==> src/rtl/gate_sweep_pkg.sv <==
// Shared types, widths and helpers for the gate truth-table sweeper.
package gate_sweep_pkg;

  localparam int unsigned N_IN  = 4;
  localparam int unsigned TT_W  = 16;
  localparam int unsigned CNT_W = 5;
  localparam int unsigned MIS_W = 5;

  typedef enum logic [1:0] {
    ST_IDLE  = 2'd0,
    ST_DRIVE = 2'd1,
    ST_DONE  = 2'd2
  } sweep_state_e;

  // Truth-table bit position for input vector v (vector 0 lands in the MSB).
  function automatic logic [N_IN-1:0] tt_idx(input logic [N_IN-1:0] v);
    return N_IN'(TT_W - 1) - v;
  endfunction

endpackage

==> src/rtl/gate_sweep_sync.sv <==
// Two-flop synchronizer for the gate output; only built with GATE_SWEEP_SYNC_EN.
`ifdef GATE_SWEEP_SYNC_EN
module gate_sweep_sync (
  input  logic clk,
  input  logic rst_n,
  input  logic d,
  output logic q
);

  logic meta;

  // Two-stage capture, both stages cleared by reset.
  always_ff @(posedge clk) begin
    if (!rst_n) begin
      meta <= 1'b0;
      q    <= 1'b0;
    end else begin
      meta <= d;
      q    <= meta;
    end
  end

endmodule
`endif

==> src/rtl/gate_tt_sweeper.sv <==
// Drives all 16 vectors into a 4-input gate, captures its truth table and
// compares it against TT_EXPECT.
// Optional macro GATE_SWEEP_SYNC_EN: resample gate_out through two flops and
// stretch each vector by two cycles to cover the added delay.
module gate_tt_sweeper
  import gate_sweep_pkg::*;
#(
  parameter logic [TT_W-1:0] TT_EXPECT     = 16'hA960,
  parameter int unsigned     SETTLE_CYCLES = 2
) (
  input  logic             clk,
  input  logic             rst_n,
  input  logic             start,
  input  logic             abort,
  output logic [N_IN-1:0]  gate_in,
  input  logic             gate_out,
  output logic             busy,
  output logic             done,
  output logic [TT_W-1:0]  tt_obs,
  output logic [MIS_W-1:0] mismatch_cnt,
  output logic             pass
);

  logic sample_bit;

`ifdef GATE_SWEEP_SYNC_EN
  localparam int unsigned HOLD = SETTLE_CYCLES + 2;

  gate_sweep_sync u_sync (
    .clk   (clk),
    .rst_n (rst_n),
    .d     (gate_out),
    .q     (sample_bit)
  );
`else
  localparam int unsigned HOLD = SETTLE_CYCLES;

  assign sample_bit = gate_out;
`endif

  localparam logic [CNT_W-1:0] CNT_RELOAD = CNT_W'(HOLD - 1);
  localparam logic [N_IN-1:0]  LAST_VEC   = N_IN'(TT_W - 1);

  sweep_state_e    state;
  logic [CNT_W-1:0] settle_cnt;
  logic [N_IN-1:0]  samp_idx;
  logic             exp_bit;
  logic             miss;
  logic [TT_W-1:0]  tt_new;

  // Truth table as it would look with the current sample merged in.
  always_comb begin
    samp_idx         = tt_idx(gate_in);
    exp_bit          = TT_EXPECT[samp_idx];
    miss             = sample_bit ^ exp_bit;
    tt_new           = tt_obs;
    tt_new[samp_idx] = sample_bit;
  end

  // Sweep sequencer: state, vector, settle counter and all registered outputs.
  always_ff @(posedge clk) begin
    if (!rst_n) begin
      state        <= ST_IDLE;
      settle_cnt   <= '0;
      gate_in      <= '0;
      busy         <= 1'b0;
      done         <= 1'b0;
      tt_obs       <= '0;
      mismatch_cnt <= '0;
      pass         <= 1'b0;
    end else begin
      done <= 1'b0;
      if (abort) begin
        // Abort beats start and discards any partial result.
        state        <= ST_IDLE;
        settle_cnt   <= '0;
        gate_in      <= '0;
        busy         <= 1'b0;
        tt_obs       <= '0;
        mismatch_cnt <= '0;
        pass         <= 1'b0;
      end else begin
        unique case (state)
          ST_IDLE, ST_DONE: begin
            if (start) begin
              state        <= ST_DRIVE;
              settle_cnt   <= CNT_RELOAD;
              gate_in      <= '0;
              busy         <= 1'b1;
              tt_obs       <= '0;
              mismatch_cnt <= '0;
              pass         <= 1'b0;
            end else begin
              state <= ST_IDLE;
            end
          end
          ST_DRIVE: begin
            if (settle_cnt == '0) begin
              tt_obs <= tt_new;
              if (miss && (mismatch_cnt != '1)) begin
                mismatch_cnt <= mismatch_cnt + MIS_W'(1);
              end
              if (gate_in == LAST_VEC) begin
                state   <= ST_DONE;
                gate_in <= '0;
                busy    <= 1'b0;
                done    <= 1'b1;
                pass    <= (tt_new == TT_EXPECT);
              end else begin
                gate_in    <= gate_in + N_IN'(1);
                settle_cnt <= CNT_RELOAD;
              end
            end else begin
              settle_cnt <= settle_cnt - CNT_W'(1);
            end
          end
          default: begin
            state   <= ST_IDLE;
            gate_in <= '0;
            busy    <= 1'b0;
          end
        endcase
      end
    end
  end

endmodule
==> config.mk <==
export PLATFORM = ihp-sg13g2
export DESIGN_NAME = gate_tt_sweeper
export DESIGN_NICKNAME = d
export VERILOG_FILES = /design/src/rtl/gate_sweep_pkg.sv /design/src/rtl/gate_sweep_sync.sv /design/src/rtl/gate_tt_sweeper.sv
export SDC_FILE = /design/constraint.sdc
export NUM_CORES = 1
export LEC_CHECK = 0
export BUFFER_PORTS_ARGS = -buffer_cell sg13g2_buf_4
export CORE_MARGIN = 24
export CORE_UTILIZATION = 30
export DETAILED_ROUTE_END_ITERATION = 7
export PLACE_DENSITY_LB_ADDON = 0.08
export SLEW_MARGIN = 20
export SYNTH_ARGS = -nofsm -noshare
export SYNTH_HDL_FRONTEND = slang
export SYNTH_SLANG_ARGS = --single-unit
==> constraint.sdc <==
create_clock -name clk -period 2.3 [get_ports clk]
set_clock_uncertainty 0.2 [all_clocks]
set_input_delay 0.46 -clock clk [delete_from_list [all_inputs] [get_ports clk]]
set_output_delay 0.46 -clock clk [all_outputs]
set_load 0.05 [all_outputs]
**Word-level counts from Yosys, hierarchy flattened**

Memories as Yosys holds them, arrays and structs flattened.
Index checks and enable logic that the tools add are counted.

- Flip-flop bits (word level): 35
- Bits in latches: 0
- Bits in writable memories: 0
- ROM bits: 16
- Bits of input ports: 5
- Output and inout bits: 28
- Word-level logic and storage cells: 76
- Memories: 1

Memories:

| memory | words | width | read ports | clocked after Yosys merged registers in | wr ports | RTL line | source |
|---|---|---|---|---|---|---|---|
| (name not given) | 16 | 1 | 1 | 0 | 0 | gate_tt_sweeper.sv:54 | `exp_bit = TT_EXPECT[samp_idx];` |

- $add $sub $neg: 4
- Multipliers: 0
- Div/mod/pow operators: 0
- $lt $le $gt $ge: 2
- Equal/unequal tests: 10
- Shift-type cells: 0
- Muxes and demuxes: 32
- Bitwise gates (word level): 4
- Reductions and logical operators: 15

Operator list:

| cell | number |
|---|---|
| $mux W16 | 2 |
| $pmux W16 S2 | 1 |
| $mux W5 | 6 |
| $pmux W5 S2 | 2 |
| $bwmux W16 | 1 |
| $eq A16 B16 Y1 const B | 1 |
| $mux W4 | 3 |
| $mux W1 | 10 |
| $reduce_and A3 Y1 | 3 |
| $ne A2 B2 Y1 const B | 4 |
| $pmux W4 S2 | 1 |
| $reduce_and A4 Y1 | 2 |
| $add A5 B1 Y5 const B | 1 |
| $logic_not A5 Y1 | 1 |
| $lt A4 B5 Y1 const B | 1 |
| $ne A5 B5 Y1 const B | 1 |
| $sub A5 B1 Y5 const B | 1 |
| $add A4 B1 Y4 const B | 1 |
| $demux W1 S4 | 1 |
| $eq A4 B4 Y1 const B | 1 |
| $ge A4 B1 Y1 const B | 1 |
| $mux W2 | 2 |
| $pmux W1 S2 | 2 |
| $pmux W2 S2 | 1 |
| 12 further kinds | 17 |

**Logic depth before layout (Yosys ltp)**

Gate-level depths: netlist of the first run.

- Depth after elaboration: 10
- Gate-level depth with buffers: 8
- Depth with buffers taken out: 6

**Worst setup path before layout of the first run**

Ideal clock, no wire load.

- Path kind: flip-flop to flip-flop
- From: register gate_in[2]
- To: register pass
- Library setup time: 0.129 ns
- Arrival: 1.211 ns
- Required time: 1.971 ns
- Path slack: 0.760 ns
- Cell stages (with the launch flop): 8
- Path buffers: 1
- Period minus slack after synthesis: 1.540 ns
- Cells stage by stage: dfrbpq_1 buf_4 nor2b_2 and4_1 o21ai_1 a22oi_1 nand4_1 o21ai_1

- Longest elaborated chain between the ends: 10
- Elaborated cells between the ends (all ways): 14
- Those cells by class: 1 x add/sub; 2 x order compare; 3 x eq/ne; 6 x mux; 2 x reduce/logical

RTL lines:

| item | RTL line | source |
|---|---|---|
| start: declaration | gate_tt_sweeper.sv:15 | `output logic [N_IN-1:0] gate_in,` |
| start signal: assignment | gate_tt_sweeper.sv:110 | `gate_in <= gate_in + N_IN'(1);` |
| $sub A4 B4 Y4 | gate_sweep_pkg.sv:17 | `return N_IN'(TT_W - 1) - v;` |
| $lt A4 B5 Y1 (not written as such) or $ge A4 B1 Y1 (tied branches) | gate_tt_sweeper.sv:57 | `tt_new[samp_idx] = sample_bit;` |
| $logic_and A1 B1 Y1 (not written as such) | gate_tt_sweeper.sv:57 |  |
| $mux W1 (not written as such) | gate_tt_sweeper.sv:57 |  |
| $demux W1 S4 | gate_tt_sweeper.sv:57 |  |
| $bwmux W16 | gate_tt_sweeper.sv:57 |  |
| $eq A16 B16 Y1 | gate_tt_sweeper.sv:108 | `pass <= (tt_new == TT_EXPECT);` |
| $mux W1 | gate_tt_sweeper.sv:103 | `if (gate_in == LAST_VEC) begin` |
| $mux W1 | gate_tt_sweeper.sv:98 | `if (settle_cnt == '0) begin` |
| $pmux W1 S2 | gate_tt_sweeper.sv:83 | `unique case (state)` |
| end signal: assignment | gate_tt_sweeper.sv:108 |  |
| end: declaration | gate_tt_sweeper.sv:21 | `output logic pass` |

Parallel ways exist; a longest one is shown, timed or not. The select of a mux whose other input is x is not followed.
A chain may end at the register's enable or synchronous reset.

**Worst setup path after layout of the first run**

Same ends and word-level chain as after synthesis.

==> flow_summary_export.csv, run 1 <==
group,metric,value,unit
sta,setup_tns,0,ns
clock_network,cts_buffer_depth,2,
yosys,syn_area,4030,um^2
clock_network,cts_hold_buf,0,
place,place_ws,0.570,ns
routing,ant_nets,0,
finish,area_growth,21.1,%
finish,fin_nets,368,
yosys,muxShareOfSynthArea,2.25,%
yosys,yosysUniqueCellTypes,33,
yosys,yosys.area_share.simple,29.2,%
routing,dr_wl_metal3,4430,um
setup_path,endpoint_kind,"flop",
setup_path,r2r-end,"pass$_SDFFE_PP0P_",
sta,rsz0062_at_grt,"no",
yosys,synth_compound_area_share,19.5,%
grt,grtUsagemetal3,8.41,%
setup_path,path_class,"flop to flop",
setup_path,cp_max_fo,8,
yosys,synth_area_per_cell,14.4,um^2
clock_network,cts_resized,0,
sta,min_period_over_period,74.5,%
grt,antenna_found_initial,0,
power,p_leak,0.502,uW
routing,vias_per_cell,5.91,
floorplan,die_w,164,um
floorplan,core_area,12700,um^2
clock_network,cts_made_buffers,9,
clock_network,clock_sinks,35,
clock_network,clk_pin_slew,0.04,ns
clock_network,h-tree-depth,3,
finish,instances_no_fill,366,
routing,drc_errors,0,
setup_path,critPathMaxStageDelay,0.25,ns
place,io_buffers,32,
status,outcome,"completed",
clock_network,cts_tree,"done",
sta,finalMaxSlewViolations,0,
clock_network,cts_root_buf,"buf_4",
setup_path,r2r-start,"gate_in[2]$_SDFFE_PP0P_",
setup_path,startpoint_type,"flop",
yosys,synth_comb_area_leader,"simple AND/OR/NAND/NOR gates",
setup_path,reg2reg_depth,8,
yosys,synth-seq-area-share,42.6,%
power,peakVddDrop,2060,uV
grt,top_usage_layer,"Metal2",
sta,finalCriticalPeriod,1.71,ns
place,gp_congestion,0.462,
sta,relSlewSlack,83.6,%
routing,vias,2164,
grt,gr-total-overflow,0,
yosys,synth-xor-area-share,0.361,%
power,power_density,248,nW/um^2
routing,drt-initial-drc-count,161,
grt,grt_pass1_wl,14400,um
routing,routed_wl,9220,um
finish,diodes,0,
sta,worst_pin_slew,0.412,ns
floorplan,io_pins,33,
grt,grt_use_total,4.85,%
flow_run,max_cap_violations,0,
clock_network,cts_setup_buffers,0,
setup_path,crit_start,"gate_in[2]$_SDFFE_PP0P_",
hold_path,hold_path_class,"flop to flop",
grt,grt_util_metal4,0,%
floorplan,start_util,31.7,%
grt,grt_pass1_vias,2218,
floorplan,dieArea,26800,um^2
sta,max_freq,584,MHz
setup_path,crit_end,"pass$_SDFFE_PP0P_",
routing,metal4_length,187,um
setup_path,critPathTopFamily,"simple AND/OR/NAND/NOR gates",
setup_path,worstPathArrival,1.61,ns
grt,grt_max_degree,9,
place,dpl.cell_count,352,
clock_network,clk_latency,0.23,ns
sta,hold_viol,0,
yosys,yosysWarnings,1,
setup_path,rrSetupSlack,0.59,ns
setup_path,cp.buffers_inverters,2,
grt,grt_use_metal2,11.3,%
routing,wire_per_inst,25.2,um
place,dp_hpwl,7250,um
sta,fanout_violations,0,
sta,setup_violations,0,
routing,drt_pass1_iterations,4,
setup_path,crit_cells,8,
routing,wl_metal2,4590,um
setup_path,critical_path.cell_chain,"buf_1 > nor2b_2 > buf_1 > and4_1 > o21ai_1 > a22oi_1 > nand4_1 > o21ai_1",
yosys,ys_ff_latch,35,
setup_path,cp.required,2.19,ns
power,total_power,1210,uW
yosys,syn_inst,280,
sta,fin_ws,0.587,ns
finish,drive_above_1_share,13.7,%
floorplan,die_y,164,um
setup_path,cp_slowest_cell,"dfrbpq_1",
finish,fin_util,38.5,%
floorplan,nWellTaps,0,
floorplan,rows,29,
[layout by cell type (no fill, tap or decap), types with 12 or more instances in the layout]
cell | Yosys | layout
buf_4 | 3 | 41
nand3_1 | 20 | 20
tiehi | 1 | 35
dfrbpq_1 | 35 | 35
nor2_1 | 22 | 22
nor3_1 | 14 | 14
and2_1 | 12 | 12
o21ai_1 | 32 | 32
a21oi_1 | 35 | 35
buf_1 | 7 | 22
inv_1 | 11 | 16
nand2_1 | 21 | 21
[tightest hold or removal path: stages (launching register included)]
cell	delay (ns)
dfrbpq_1	0.19
nand2_1	0.04
a21oi_1	0.05
[kinds of logic after synthesis]
logic type	after synthesis
buffers and inverters	27
AND/OR/NAND/NOR	129
other	1
AO/OA/AOI/OAI	82
flip-flops	35
multiplexers	5
XOR/XNOR	1
[sequential cells by signal, indices dropped and copies added, names as in the netlist]
register and cells:
tt_obs 16, mismatch_cnt 5, settle_cnt 5, gate_in 4
state 2, busy 1, done 1, pass 1
[per-layer routing]
layer   share of wire (%)  vias up
Metal1                  -     1147
Metal5              0.043        -
Metal3                 48       48
Metal4                2.0        2
Metal2                 50      967
[synth_stat cells]
master,number,area share [%]
a21o_1,6,1.9
a21oi_1,35,7.9
a221oi_1,1,0.36
a22oi_1,8,2.2
and2_1,12,2.7
and2_2,1,0.27
and3_1,1,0.32
and4_1,3,1.1
buf_1,7,1.3
buf_2,4,0.90
buf_4,3,1.1
buf_8,2,1.2
dfrbpq_1,35,43
inv_1,11,1.5
mux2_1,5,2.3
nand2_1,21,3.8
nand2b_1,7,1.6
nand3_1,20,4.5
nand3b_1,1,0.32
nand4_1,5,1.4
nor2_1,22,4.0
nor2_2,2,0.54
nor2b_1,5,1.1
nor2b_2,4,1.3
nor3_1,14,3.2
nor3_2,1,0.41
nor4_1,3,0.81
nor4_2,1,0.54
o21ai_1,32,7.2
or2_1,5,1.1
or4_1,1,0.36
tiehi,1,0.18
xnor2_1,1,0.36
[through the flow]
stage,cell area (um^2),hold slack (ns)
6_report,4880,0.116
5_1_grt,4880,0.148
4_1_cts,4880,0.122
3_5_place_dp,4720,0.108
3_3_place_gp,4720,0.107
2_1_floorplan,4270,0.0887
[area by class of cell]
type | count | area [um^2]
clock inverters | 5 | 27.2
inverters | 11 | 59.9
repair buffers | 54 | 624
multi-input cells | 217 | 2070
fillers | 842 | 7800
clock buffers | 9 | 131
tie cells | 35 | 254
flip-flops and latches | 35 | 1710
[report_power, final]
group / total, uW / internal (uW) / switching (uW)
Clock: 308 / 150 / 158
Sequential: 828 / 826 / 2.65
Combinational: 75.1 / 21.5 / 53.6
[how the worst min path moves through the flow]
| stage | from | to | slack [ns] | cells after the start |
|---|---|---|---|---|
| 4_1_cts | tt_obs[9]$_SDFFE_PP0P_ | tt_obs[9]$_SDFFE_PP0P_ | 0.12 | 2 |
| 5_1_grt | settle_cnt[3]$_SDFFE_PP0P_ | settle_cnt[3]$_SDFFE_PP0P_ | 0.15 | 2 |
| 3_3_place_gp | tt_obs[7]$_SDFFE_PP0P_ | tt_obs[7]$_SDFFE_PP0P_ | 0.11 | 2 |
| 3_5_place_dp | tt_obs[9]$_SDFFE_PP0P_ | tt_obs[9]$_SDFFE_PP0P_ | 0.11 | 2 |
| 6_report | tt_obs[9]$_SDFFE_PP0P_ | tt_obs[9]$_SDFFE_PP0P_ | 0.12 | 2 |
| 2_1_floorplan | settle_cnt[3]$_SDFFE_PP0P_ | settle_cnt[3]$_SDFFE_PP0P_ | 0.09 | 2 |
No activity file was read; power rests on OpenSTA's default activity.
==> run 2: changes to the inputs <==
==> constraint.sdc (replaced) <==
create_clock -name clk -period 1.55 [get_ports clk]
set_clock_uncertainty 0.2 [all_clocks]
set_input_delay 0.31 -clock clk [delete_from_list [all_inputs] [get_ports clk]]
set_output_delay 0.31 -clock clk [all_outputs]
set_load 0.05 [all_outputs]
==> run 2 against run 1 <==
Count of clock-buffer cells in the layout is the same. Sequential cell count unchanged. Core utilization grew 2.8 points. Register-to-register slack lost 0.48 ns. Design area grew 7.3%. Die area stayed put. Sequential power increased by 49%. Largest cell class unchanged. Largest power group unchanged. Highest routed layer is now Metal4.
==> flow_summary_export.csv, run 2 (synthesized netlist as in run 1, its figures left out) <==
group,metric,value,unit
status,outcome,"completed",
routing,vias_per_cell,5.82,
finish,top_register,"tt_obs",
routing,ant_nets,0,
sta,finalCriticalPeriod,1.44,ns
clock_network,clk_latency,0.23,ns
place,io_buffers,32,
routing,dr_wl_metal3,4740,um
floorplan,die_y,164,um
setup_path,path_class,"flop to flop",
sta,rsz0062_at_grt,"yes",
setup_path,r2r-start,"gate_in[1]$_SDFFE_PP0P_",
floorplan,nWellTaps,0,
power,clkPwrFrac,24.9,%
power,comb_power_share,7.4,%
setup_path,reg2reg_depth,8,
clock_network,clock_sinks,35,
setup_path,r2r-end,"pass$_SDFFE_PP0P_",
power,switching_share,17.6,%
routing,metal4_length,277,um
grt,grt_max_degree,9,
finish,area_growth,30.0,%
finish,design_area,5230,um^2
clock_network,cts_made_buffers,9,
place,gp_congestion,0.462,
setup_path,startpoint_type,"flop",
clock_network,h-tree-depth,3,
power,power.share.sequential,67.7,%
sta,min_period_over_period,92.9,%
sta,setup_violations,0,
floorplan,die_w,164,um
sta,finalMaxSlewViolations,0,
setup_path,worstPathArrival,1.34,ns
floorplan,core_area,12700,um^2
finish,final_cell_mix,"46 x buf_4, 42 x buf_1, 35 x a21oi_1, 35 x tiehi",
hold_path,holdCritStartpoint,"start",
place,place_ws,0.0798,ns
routing,drt_pass1_iterations,4,
finish,final_common_cell,"buf_4",
grt,grt_pass1_wl,15000,um
place,dp_hpwl,7560,um
grt,antenna_found_initial,0,
clock_network,clk_pin_slew,0.04,ns
hold_path,whs_path_depth,3,
finish,diodes,0,
clock_network,cts_root_buf,"buf_4",
sta,worst_pin_slew,0.212,ns
flow_run,max_cap_violations,0,
power,power_density,347,nW/um^2
place,place_area,4900,um^2
sta,hold_viol,0,
sta,fin_ws,0.110,ns
power,p_sw,320,uW
sta,setup_tns,0,ns
clock_network,cts_buffer_depth,2,
finish,fin_nets,402,
sta,max_freq,694,MHz
grt,gr-total-overflow,0,
power,peakVddDrop,6340,uV
sta,relSlewSlack,91.6,%
floorplan,rows,29,
clock_network,cts_hold_buf,0,
floorplan,start_util,31.7,%
sta,fanout_violations,0,
routing,wl_metal2,4790,um
routing,routed_wl,9810,um
grt,grt_use_total,5.08,%
setup_path,cp.required,1.45,ns
setup_path,rrSetupSlack,0.11,ns
finish,fill_cells,835,
routing,route.top_layer_used,"Metal4",
routing,vias,2329,
hold_path,hold_path_end,"busy$_SDFFE_PP0P_",
floorplan,io_pins,33,
routing,wire_per_inst,24.5,um
finish,largest_reg_flops,16,
finish,drive_above_1_share,18.5,%
power,p_leak,0.484,uW
finish,top_regs,"tt_obs x16, mismatch_cnt x5, settle_cnt x5",
grt,grt_pass1_vias,2267,
hold_path,hold_path_class,"input pin to flop",
clock_network,cts_tree,"done",
setup_path,endpoint_kind,"flop",
routing,drt-initial-drc-count,122,
floorplan,dieArea,26800,um^2
routing,drc_errors,0,
power,internal_power,1500,uW
setup_path,cp_max_fo,8,
run 2: changes by cell type in the layout (fill, tap and decap cells not counted):
cell / change
dfrbpq_1: -3
buf_2: +7
nand2_1: -3
nor2_1: -3
and2_1: -1
buf_8: +2
dfrbpq_2: +3
and2_2: +1
nor2_2: +3
buf_1: +20
nand2_2: +3
buf_4: +5
run 2: power groups by stage:
stage          registers (uW)  logic, uW  clock network [uW]
6_report                 1230        134                 452
5_1_grt                  1230        150                 515
4_1_cts                  1230        128                 474
3_5_place_dp             1240        127                   0
3_3_place_gp             1240        128                   0
2_1_floorplan            1250       72.4                   0
run 2: critical path: stages (launching register included):
cell      delay, ns
dfrbpq_2       0.20
buf_8          0.09
nor2b_2        0.11
buf_4          0.12
nand3_1        0.09
a21o_1         0.13
a22oi_1        0.12
nand4_1        0.15
o21ai_1        0.12
run 2: what timing repair did:
action,in CTS,in global routing
resized for setup,0,17
setup buffers,0,16
endpoints found under the setup margin,0,18
run 2: worst max path at each step:
stage	to	startpoint
CTS	pass$_SDFFE_PP0P_	gate_in[1]$_SDFFE_PP0P_
floorplan	pass$_SDFFE_PP0P_	gate_in[2]$_SDFFE_PP0P_
detailed placement	mismatch_cnt[3]$_SDFFE_PP0P_	settle_cnt[1]$_SDFFE_PP0P_
global route	settle_cnt[2]$_SDFFE_PP0P_	settle_cnt[3]$_SDFFE_PP0P_
finish	pass$_SDFFE_PP0P_	gate_in[1]$_SDFFE_PP0P_
global placement	mismatch_cnt[1]$_SDFFE_PP0P_	gate_out
run 2: metal layers:
metal | vias to the layer above | GRT usage (%)
Metal1 | 1219 | -
Metal3 | 49 | 8.91
Metal2 | 1061 | 11.5
Metal5 | - | 0
Metal4 | 0 | 0.220
run 2: stage by stage:
step | util (%) | hold WS (ns) | instances | total power, uW
finish | 41.3 | 0.104 | 400 | 1820
global route | 41.3 | 0.0890 | 400 | 1890
CTS | 39.9 | 0.0877 | 384 | 1830
detailed placement | 38.6 | 0.0934 | 370 | 1370
global placement | 38.6 | 0.111 | 370 | 1370
floorplan | - | 0.0887 | 314 | 1320
run 2: area by class of cell:
| class | count | area, um^2 | share of cell area, % |
|---|---|---|---|
| Multi-Input combinational cell | 217 | 2090 | 39.9 |
| Sequential cell | 35 | 1720 | 32.9 |
| Inverter | 11 | 59.9 | 1.14 |
| Clock inverter | 5 | 27.2 | 0.520 |
| Tie cell | 35 | 254 | 4.85 |
| Timing Repair Buffer | 88 | 953 | 18.2 |
| Clock buffer | 9 | 131 | 2.50 |
==> run 3: changes to the inputs <==
--- a/config.mk
+++ b/config.mk
@@ -9,7 +9,7 @@
 export CORE_MARGIN = 24
 export CORE_UTILIZATION = 30
 export DETAILED_ROUTE_END_ITERATION = 7
-export PLACE_DENSITY_LB_ADDON = 0.08
+export PLACE_DENSITY_LB_ADDON = 0.1
 export SLEW_MARGIN = 20
 export SYNTH_ARGS = -nofsm -noshare
 export SYNTH_HDL_FRONTEND = slang
==> run 3 against run 2 <==
Non-clock buffer count is 9 lower. Largest power group unchanged. Die area did not move. Highest routed layer unchanged. Count of clock-buffer cells in the layout did not move. Combinational power down 4%. Global-route usage decreased by 0.056 points. Fmax down 0.75%. Worst hold slack better by 0.0049 ns. Clock power grew 1%. First-iteration DRC count down 3.3%. Critical path depth decreased by 1. Largest cell class unchanged.
==> flow_summary_export.csv, run 3 (synthesized netlist as in run 1, its figures left out) <==
group,metric,value,unit
floorplan,io_pins,33,
power,p_leak,0.482,uW
sta,worst_pin_slew,0.289,ns
routing,routed_wl,9470,um
sta,setup_violations,0,
flow_run,max_cap_violations,0,
place,gp_congestion,0.464,
place,dp_hpwl,7700,um
status,outcome,"completed",
floorplan,start_util,31.7,%
sta,relSlewSlack,88.5,%
clock_network,cts_tree,"done",
routing,drc_errors,0,
clock_network,clk_latency,0.23,ns
finish,fin_util,40.3,%
floorplan,nWellTaps,0,
floorplan,die_w,164,um
sta,hold_viol,0,
floorplan,rows,29,
routing,vias_per_cell,5.69,
clock_network,h-tree-depth,3,
finish,largest_reg_flops,16,
place,io_buffers,32,
finish,fin_nets,393,
sta,max_freq,689,MHz
setup_path,cp.required,1.45,ns
finish,top_regs,"tt_obs x16, mismatch_cnt x5, settle_cnt x5",
floorplan,core_area,12700,um^2
sta,finalMaxSlewViolations,0,
routing,vias,2223,
setup_path,path_class,"flop to flop",
grt,grt_max_degree,9,
routing,drt_pass1_iterations,4,
clock_network,clock_sinks,35,
clock_network,cts_root_buf,"buf_4",
clock_network,cts_made_buffers,9,
finish,drive_above_1_share,16.1,%
power,peakVddDrop,4290,uV
finish,final_cell_mix,"42 x buf_4, 41 x buf_1, 35 x a21oi_1, 35 x tiehi",
sta,rsz0062_at_grt,"no",
clock_network,cts_buffer_depth,2,
sta,finalCriticalPeriod,1.45,ns
setup_path,endpoint_kind,"flop",
grt,gr-total-overflow,0,
finish,top_register,"tt_obs",
finish,final_common_cell,"buf_4",
sta,fanout_violations,0,
finish,area_growth,26.9,%
grt,grt_pass1_wl,15000,um
routing,drt-initial-drc-count,118,
routing,wire_per_inst,24.2,um
grt,grt_pass1_vias,2312,
sta,min_period_over_period,93.6,%
setup_path,startpoint_type,"flop",
floorplan,die_y,164,um
sta,setup_tns,0,ns
power,power_density,355,nW/um^2
hold_path,hold_path_class,"input pin to flop",
routing,ant_nets,0,
setup_path,worstPathArrival,1.35,ns
clock_network,clk_pin_slew,0.04,ns
grt,antenna_found_initial,0,
floorplan,dieArea,26800,um^2
setup_path,cp_max_fo,4,
finish,diodes,0,
grt,grt_use_total,5.03,%
## run 3: area by class of cell
type,instances,area [um^2]
Clock inverter,5,27.2
Fill cell,871,7570
Multi-Input combinational cell,217,2080
Tie cell,35,254
Sequential cell,35,1720
Timing Repair Buffer,79,836
Inverter,11,59.9
Clock buffer,9,131
## run 3: routing by layer
layer | routed length, um | part of all wire [%] | GRT usage [%] | vias up
Metal5 | 0 | 0 | 0 | -
Metal4 | 153 | 1.6 | 0 | 0
Metal1 | - | - | - | 1197
Metal3 | 4720 | 50 | 8.85 | 24
Metal2 | 4600 | 49 | 11.5 | 1002
## run 3: worst paths after layout
path	slack, ns	endpoint	depth (start not counted)	from
max	0.1	tt_obs[2]$_SDFFE_PP0P_	7	settle_cnt[2]$_SDFFE_PP0P_
max reg2reg	0.1	tt_obs[2]$_SDFFE_PP0P_	7	settle_cnt[2]$_SDFFE_PP0P_
min reg2reg	0.12	tt_obs[9]$_SDFFE_PP0P_	2	tt_obs[9]$_SDFFE_PP0P_
min	0.11	busy$_SDFFE_PP0P_	3	start
## run 3: what timing repair did
item | in CTS | in global routing
setup buffers | 0 | 1
setup endpoints to repair | 0 | 16
gates resized for setup | 0 | 9
hold buffers | 0 | 0
## run 3: worst max-delay path: stages, from the launching register on
cell and delay, ns:
dfrbpq_1 0.21, or4_1 0.24, nor3_2 0.12, buf_2 0.12
and2_2 0.14, buf_1 0.12, nand3_1 0.09, a21oi_1 0.08
## run 3: power breakdown
part	total, uW	switching [uW]	internal [uW]
registers	1230	3.11	1230
logic	128	84.6	43.6
clock network	458	235	222
## run 3: stage by stage
stage | std cells | hold WS, ns | total power, uW | area, um^2 | setup WS [ns]
global route | 391 | 0.104 | 1900 | 5110 | 0.00519
floorplan | 314 | 0.0887 | 1320 | 4270 | 0.0101
finish | 391 | 0.109 | 1810 | 5110 | 0.0990
global placement | 376 | 0.109 | 1370 | 4920 | 0.0543
detailed placement | 376 | 0.110 | 1370 | 4920 | 0.0341
CTS | 390 | 0.0988 | 1840 | 5080 | 0.0150
